$ cat src/rtl/cbus_rr_arbiter.sv
// cbus_rr_arbiter -- round-robin arbiter that multiplexes NUM_PORTS upstream
// cbus burst masters onto one downstream cbus port.
//
// Ports:
//   clk        single clock, all state changes on its rising edge
//   reset      synchronous, active-high reset
//   reqs       upstream burst requests, index 0..NUM_PORTS-1
//   resps      upstream responses; only the bus owner sees oresp, others zero
//   oreq       downstream burst request (owner's request passed through)
//   oresp      downstream response
//   grant_id   index of the owning port, meaningful only while busy=1
//   busy       1 while a burst is owned by a port
//   proto_err  one-cycle pulse after a burst protocol violation
//
// The len field encodes beats-1 (MLEN4 = 3), so the final beat of a
// well-formed burst arrives while the beat counter equals len.

package cbus_pkg;

    typedef enum logic [7:0] {
        MLEN1  = 8'd0,
        MLEN2  = 8'd1,
        MLEN4  = 8'd3,
        MLEN8  = 8'd7,
        MLEN16 = 8'd15
    } cbus_len_e;

    typedef struct packed {
        logic        valid;
        logic        write;
        logic [31:0] addr;
        logic [7:0]  len;
        logic [31:0] wdata;
    } cbus_req_t;

    typedef struct packed {
        logic        ready;
        logic        last;
        logic [31:0] data;
    } cbus_resp_t;

endpackage

module cbus_rr_arbiter
    import cbus_pkg::*;
#(
    parameter int NUM_PORTS = 2,
    parameter int SEL_W     = $clog2(NUM_PORTS)
) (
    input  logic             clk,
    input  logic             reset,
    input  cbus_req_t        reqs  [NUM_PORTS],
    output cbus_resp_t       resps [NUM_PORTS],
    output cbus_req_t        oreq,
    input  cbus_resp_t       oresp,
    output logic [SEL_W-1:0] grant_id,
    output logic             busy,
    output logic             proto_err
);

    typedef enum logic {
        IDLE,
        BUSY
    } state_e;

    state_e           state;
    state_e           state_nxt;
    logic [SEL_W-1:0] prio_ptr;
    logic [SEL_W-1:0] prio_nxt;
    logic [SEL_W-1:0] grant_nxt;
    logic [SEL_W-1:0] ptr_inc;
    logic [SEL_W-1:0] pick;
    logic             pick_valid;
    logic [7:0]       beat_cnt;
    logic [7:0]       beat_nxt;
    logic             err_nxt;
    cbus_req_t        owner;

    assign owner = reqs[grant_id];

    // Explicit wrap so non-power-of-two port counts stay in range.
    assign ptr_inc = (grant_id == SEL_W'(NUM_PORTS - 1)) ? '0 : grant_id + 1'b1;

    // First valid port at or after prio_ptr, wrapping modulo NUM_PORTS.
    always_comb begin
        int unsigned      idx;
        logic [SEL_W-1:0] idx_s;
        pick       = '0;
        pick_valid = 1'b0;
        idx        = 0;
        idx_s      = '0;
        for (int unsigned i = 0; i < NUM_PORTS; i++) begin
            idx   = (32'(prio_ptr) + i) % NUM_PORTS;
            idx_s = SEL_W'(idx);
            if (!pick_valid && reqs[idx_s].valid) begin
                pick_valid = 1'b1;
                pick       = idx_s;
            end
        end
    end

    always_comb begin
        state_nxt = state;
        grant_nxt = grant_id;
        prio_nxt  = prio_ptr;
        beat_nxt  = beat_cnt;
        err_nxt   = 1'b0;
        case (state)
            IDLE: begin
                beat_nxt = '0;
                if (pick_valid) begin
                    grant_nxt = pick;
                    state_nxt = BUSY;
                end
            end
            BUSY: begin
                if (!owner.valid) begin
                    // Abandoned by the owner: it keeps its priority.
                    err_nxt   = 1'b1;
                    state_nxt = IDLE;
                end else if (oresp.ready) begin
                    beat_nxt = beat_cnt + 8'd1;
                    if (oresp.last) begin
                        err_nxt   = (beat_cnt != owner.len);
                        state_nxt = IDLE;
                        prio_nxt  = ptr_inc;
                    end else if (beat_cnt == owner.len) begin
                        // Overrun: the beat that should have been last was not.
                        err_nxt   = 1'b1;
                        state_nxt = IDLE;
                        prio_nxt  = ptr_inc;
                    end
                end
            end
            default: state_nxt = IDLE;
        endcase
    end

    // Outputs depend on state and reqs only on the oreq side, so there is
    // no combinational path from oresp to oreq.
    always_comb begin
        oreq  = '0;
        busy  = 1'b0;
        resps = '{default: '0};
        if (state == BUSY) begin
            busy            = 1'b1;
            oreq            = owner;
            resps[grant_id] = oresp;
        end
    end

    always_ff @(posedge clk) begin
        if (reset) begin
            state     <= IDLE;
            grant_id  <= '0;
            prio_ptr  <= '0;
            beat_cnt  <= '0;
            proto_err <= 1'b0;
        end else begin
            state     <= state_nxt;
            grant_id  <= grant_nxt;
            prio_ptr  <= prio_nxt;
            beat_cnt  <= beat_nxt;
            proto_err <= err_nxt;
        end
    end

endmodule

$ cat config.mk
export PLATFORM = asap7
export DESIGN_NAME = cbus_rr_arbiter
export DESIGN_NICKNAME = d
export VERILOG_FILES = /design/src/rtl/cbus_rr_arbiter.sv
export SDC_FILE = /design/constraint.sdc
export NUM_CORES = 1
export LEC_CHECK = 0
export BUFFER_PORTS_ARGS = -buffer_cell BUFx2_ASAP7_75t_R
export CAP_MARGIN = 20
export CORE_AREA = 1 1 11.2 11.4
export CORNER = TC
export CTS_CLUSTER_SIZE = 30
export DETAILED_ROUTE_END_ITERATION = 12
export DIE_AREA = 0 0 12.2 12.4
export HOLD_SLACK_MARGIN = 2.0
export PLACE_DENSITY = 0.82
export SYNTH_ARGS = -nofsm -noshare
export SYNTH_HDL_FRONTEND = slang
export SYNTH_SLANG_ARGS = --single-unit
$ cat constraint.sdc
# times in ps, capacitances in fF
create_clock -name clk -period 620 [get_ports clk]
set_input_delay 93 -clock clk [delete_from_list [all_inputs] [get_ports clk]]
set_output_delay 93 -clock clk [all_outputs]
set_load 0.5 [all_outputs]
==> results of run 1 <==
[per-layer routing]
metal  vias up  share of wire, %  wire length [um]  GRT usage [%]
M6           0                 0                 0              0
M4         209                16               246           5.26
M5           0                13               204           6.39
M3         458                40               624           22.0
M2        2186                31               480           24.4
M1        1875                 -                 -              -
M7           -                 0                 0              0
[path summary, 6_finish.rpt]
kind | cells after the start | to | slack (ps) | startpoint
worst max-delay path | 4 | resps[34] | 133 | state
worst min-delay path | 2 | beat_cnt[3] | 74 | beat_cnt[3]
worst max register to register | 5 | prio_ptr | 221 | state
worst min register to register | 2 | beat_cnt[3] | 74 | beat_cnt[3]
[critical path: cells and delay by family, from the launching register on]
| family | cells | cell delay [ps] |
|---|---|---|
| buffers and inverters | 3 | 179 |
| DFF | 1 | 103 |
| and+or+nand+nor | 1 | 34 |
[cells by family after synthesis]
kind of cell | share of synthesized area [%]
buffers and inverters | 7.71
xor gates and xnor gates | 5.54
DFF | 9.30
AOI/OAI and AO/OA | 21.4
and+or+nand+nor | 56.1
[cell usage in the layout (no fill, tap or decap), drive strengths merged]
cell,count
AOI21,8
XNOR2,9
OA21,3
BUF,336
OAI22,1
AND3,39
AND4,2
XOR2,4
NAND3,1
OR2,1
OA211,3
NOR2,10
AND2,179
OAI21,3
INV,7
OR5,1
NAND2,4
DFFHQN,12
AO21,68
OR3,1
OR4,1
[per-stage QoR]
stage          hold slack, ps  utilization [%]
3_3_place_gp             72.4             59.2
6_report                 74.3             59.4
2_1_floorplan            70.1                -
4_1_cts                  73.9             59.4
5_1_grt                  76.7             59.4
3_5_place_dp             73.6             59.2
[cell type report]
| type | count | area, sq um | share of cell area, % |
|---|---|---|---|
| Clock buffer | 4 | 0.292 | 0.471 |
| Inverter | 7 | 0.335 | 0.542 |
| Multi-Input combinational cell | 338 | 31.2 | 50.5 |
| Sequential cell | 12 | 3.51 | 5.67 |
| Tap cell | 76 | 2.22 | 3.58 |
| Timing Repair Buffer | 332 | 24.3 | 39.3 |
[flip-flops by register name (all words and copies together), names as in the netlist]
signal     flops
grant_id       1
state          1
prio_ptr       1
beat_cnt       8
proto_err      1
[cells in the mapped netlist (all sizes together) (2+ instances only)]
cell type / instances
AND2: 179
AO21: 68
AND3: 39
BUF: 35
DFFHQN: 12
NOR2: 10
XNOR2: 9
AOI21: 8
INV: 7
NAND2: 4
XOR2: 4
OA211: 3
OA21: 3
OAI21: 3
AND4: 2
[power by group through the flow]
stage / Sequential (mW) / Combinational [mW] / Clock [mW]
5_1_grt: 0.0252 / 0.101 / 0.0152
4_1_cts: 0.0252 / 0.0964 / 0.0145
3_3_place_gp: 0.0261 / 0.0951 / 0
3_5_place_dp: 0.0261 / 0.0962 / 0
2_1_floorplan: 0.0249 / 0.0574 / 0
6_report: 0.0251 / 0.0960 / 0.0145
==> impl_metrics.py, run 1 <==
metrics = {
    "clocking": {
        "cts_resized": 0,
        "clock_latency_ps": 42,
        "hold_buffers": 0,
        "root_buffer": "BUFx2",
        "cts.sinks": 12,
        "postCtsSetupBuffers": 0,
        "cts_buffers": 3,
        "clkTransAtPathRegs_ps": 25,
        "htree_levels": 1,
        "max-clock-path-buffers": 2,
        "cts_tree": "built",
    },
    "floorplanning": {
        "core_area_sq_um": 104,
        "initial_core_util_pct": 36.1,
        "die_w_um": 12.2,
        "rows": 38,
        "die_h_um": 12.4,
        "die_area_sq_um": 151,
        "num_io_pins": 329,
    },
    "yosys": {
        "synth.yosys.warnings": 1,
        "yosysSeqAreaShare_pct": 9.30,
        "synth_flop_cell": "DFFHQNx1",
        "synthArstFlopShare_pct": 0,
        "synthCells": 392,
        "ys_ff_latch": 12,
        "synthTopCellsByArea": "AND2x2 41%, AO21x1 16%, DFFHQNx1 9.3%, AND3x1 9.1%, BUFx2 6.4%",
        "synth_cell_type_count": 25,
        "syn_avg_cell_area_sq_um": 0.0960,
        "synthDominantCellAreaShare_pct": 41.4,
        "synth_area_sq_um": 37.6,
        "synth_top_area_cell": "AND2x2",
        "synth_nets": 576,
    },
    "detailed_routing": {
        "firstDrtPassIters": 4,
        "drtIter0Drc": 97,
        "ant_nets": 0,
        "drc_errors": 0,
        "via_count": 4728,
        "avgViaCountPerCell": 6.15,
        "wire_per_inst_um": 2.02,
        "wl_um": 1560,
    },
    "pwr": {
        "combinationalPowerShare_pct": 70.8,
        "leakagePower_nw": 62.7,
        "p_per_area_nw_per_um2": 2190,
        "total_power_mw": 0.136,
        "intPower_mw": 0.0906,
        "seqPwrFrac_pct": 18.5,
        "power.switching_mw": 0.0450,
        "ir_drop_uv": 642,
        "p_sw_share_pct": 33.2,
        "p_clk_share_pct": 10.7,
    },
    "placed_design": {
        "dpl.cell_count": 765,
        "place_area_sq_um": 61.6,
        "finalWeightedCongestion": 0.587,
        "place_ws_ps": 202,
        "io_buffers": 328,
        "place_hpwl_um": 1340,
    },
    "worst_hold_path": {
        "hp-class": "reg -> reg",
    },
    "worst_setup_path": {
        "start_kind": "register",
        "worstPathArrival_ps": 395,
        "critPathRequiredTime_ps": 527,
        "crit_fanout": 56,
        "critPathKind": "reg -> out",
        "max_stage_delay_ps": 103,
        "cp-end-kind": "primary output",
        "crit_slowest_cell": "DFFHQNx1",
        "path_cells": "INVx2, BUFx6f, AND3x1, BUFx2",
    },
    "final_layout": {
        "area.growth.synth_to_final_pct": 64.5,
        "n_fill_cell": 637,
        "fin_area_sq_um": 61.9,
        "layout-drive-gt1-share_pct": 77.8,
        "n_antenna_cell": 0,
        "final_nets": 878,
        "final_cells": 769,
    },
    "flow_run": {
        "drv_cap": 0,
    },
    "global_route": {
        "grt_pass1_wl_um": 2340,
        "overflow": 0,
        "first_global_vias": 4683,
        "grt_max_degree": 76,
        "grtUsageTotal_pct": 11.8,
    },
    "sta": {
        "final-max-slew-violation-count": 0,
        "fin_tns_setup_ps": 0,
        "clock_skew_ps": 3.97,
        "period_minus_slack_ps": 487,
        "finalHoldViolCount": 0,
        "worstMarginPinSlew_ps": 219,
        "finalCritPeriodShare_pct": 78.6,
        "relSlewSlack_pct": 31.7,
        "max_freq_mhz": 2050,
        "rsz0062_at_grt": "no",
        "finalSetupViolations": 0,
        "setup_slack_ps": 133,
    },
    "run_status": {
        "outcome": "completed",
    },
}
(Power assumes the default switching activity.)
==> run 2, diff against run 1 <==
==> constraint.sdc (replaced) <==
# times in ps, capacitances in fF
create_clock -name clk -period 490 [get_ports clk]
set_input_delay 73.5 -clock clk [delete_from_list [all_inputs] [get_ports clk]]
set_output_delay 73.5 -clock clk [all_outputs]
set_load 0.5 [all_outputs]
==> impl_metrics.py, run 2 (synthesis gave the netlist of run 1 again) <==
metrics = {
    "run_status": {
        "outcome": "completed",
    },
    "sta": {
        "final-max-slew-violation-count": 0,
        "relSlewSlack_pct": 55.9,
        "worstMarginPinSlew_ps": 141,
        "whs_ps": 58.4,
        "period_minus_slack_ps": 391,
        "finalCritPeriodShare_pct": 79.9,
        "max_freq_mhz": 2560,
        "clock_skew_ps": 3.49,
        "finalSetupViolations": 0,
        "fin_tns_setup_ps": 0,
        "finalHoldViolCount": 0,
        "rsz0062_at_grt": "no",
    },
    "clocking": {
        "clock_latency_ps": 42,
        "postCtsSetupBuffers": 0,
        "clkTransAtPathRegs_ps": 23,
        "cts.sinks": 12,
        "cts_tree": "built",
        "htree_levels": 1,
        "cts_resized": 0,
        "hold_buffers": 0,
        "root_buffer": "BUFx2",
        "cts_buffers": 3,
        "max-clock-path-buffers": 2,
    },
    "detailed_routing": {
        "avgViaCountPerCell": 6.10,
        "wire_per_inst_um": 1.98,
        "wl_um": 1520,
        "via_count": 4706,
        "drc_errors": 0,
        "ant_nets": 0,
        "drtIter0Drc": 141,
        "firstDrtPassIters": 3,
    },
    "pwr": {
        "leakagePower_nw": 63.1,
        "ir_drop_uv": 1070,
        "p_per_area_nw_per_um2": 2790,
    },
    "global_route": {
        "grt_pass1_wl_um": 2260,
        "grtUsagem4_pct": 5.00,
        "grt_use_m2_pct": 23.7,
        "grtUsageTotal_pct": 11.4,
        "overflow": 0,
        "grt_max_degree": 76,
        "first_global_vias": 4610,
        "grt-busiest-layer": "M2",
        "m3_usage_pct": 21.2,
    },
    "worst_setup_path": {
        "r2r_setup_slack_ps": 141,
        "cp-end-kind": "primary output",
        "critPathRequiredTime_ps": 417,
        "start_kind": "register",
        "crit_fanout": 47,
        "worstPathArrival_ps": 318,
        "critPathKind": "reg -> out",
    },
    "final_layout": {
        "n_antenna_cell": 0,
        "fin_area_sq_um": 62.1,
        "n_fill_cell": 602,
        "layout-drive-gt1-share_pct": 77.8,
        "layout_common_cells": "331 x BUFx2, 178 x AND2x2, 67 x AO21x1",
        "final_nets": 880,
        "multiInputGateArea_sq_um": 31.2,
        "area.growth.synth_to_final_pct": 65.1,
        "regMostFlops": "beat_cnt",
        "final_util_pct": 59.7,
        "largest_reg_flops": 8,
        "final_common_cell": "BUFx2",
        "regArea_sq_um": 3.51,
    },
    "floorplanning": {
        "rows": 38,
        "initial_core_util_pct": 36.1,
        "die_w_um": 12.2,
        "num_io_pins": 329,
        "core_area_sq_um": 104,
        "die_h_um": 12.4,
        "die_area_sq_um": 151,
    },
    "flow_run": {
        "drv_cap": 0,
    },
    "placed_design": {
        "place_hpwl_um": 1330,
        "io_buffers": 328,
        "place_area_sq_um": 61.8,
        "finalWeightedCongestion": 0.577,
    },
    "worst_hold_path": {
        "hp-class": "in -> reg",
    },
}
## run 2: cell types whose count changed in the layout (fill, tap and decap cells not counted)
cell    previous run  this run
BUFx3              3         5
BUFx2            332       331
BUFx4f             0         1
## run 2: final timing paths
| kind | from | endpoint | cells past startpoint |
|---|---|---|---|
| setup reg to reg | grant_id | prio_ptr | 8 |
| hold reg to reg | beat_cnt[6] | beat_cnt[6] | 2 |
| hold / removal | reset | grant_id | 3 |
| setup / recovery | grant_id | oreq[58] | 5 |
## run 2: stage by stage
step                setup slack, ps  total power [mW]  cells
floorplan                       185             0.104    392
global placement                139             0.153    767
detailed placement              134             0.154    767
CTS                             108             0.174    771
global route                   89.9             0.180    771
finish                         98.7             0.173    771
## run 2: layout make-up
| cell class | instances | share of cell area [%] |
|---|---|---|
| clock buffer | 4 | 0.540 |
| inverter | 7 | 0.540 |
| multi-input combinational | 338 | 50.3 |
| sequential | 12 | 5.65 |
| tap | 76 | 3.57 |
| timing repair buffer | 334 | 39.4 |
## run 2: metal layers
layer | part of all wire, % | wire [um]
M5 | 13 | 202
M3 | 41 | 618
M6 | 0 | 0
M4 | 16 | 243
M2 | 30 | 459
M7 | 0 | 0
## run 2: report_power, final
| part | internal (mW) | leakage, nW | switching [mW] |
|---|---|---|---|
| sequential | 0.0298 | 2.70 | 0.00206 |
| combinational | 0.0765 | 60.0 | 0.0446 |
| clock | 0.00999 | 0.341 | 0.0102 |
| total | 0.116 | 63.1 | 0.0569 |
## run 2: worst max-delay path, cell delays in order, from the launching register on
cell	delay, ps
DFFHQNx2	91
BUFx3	57
AND2x2	45
AO21x1	22
AND2x2	20
BUFx2	19
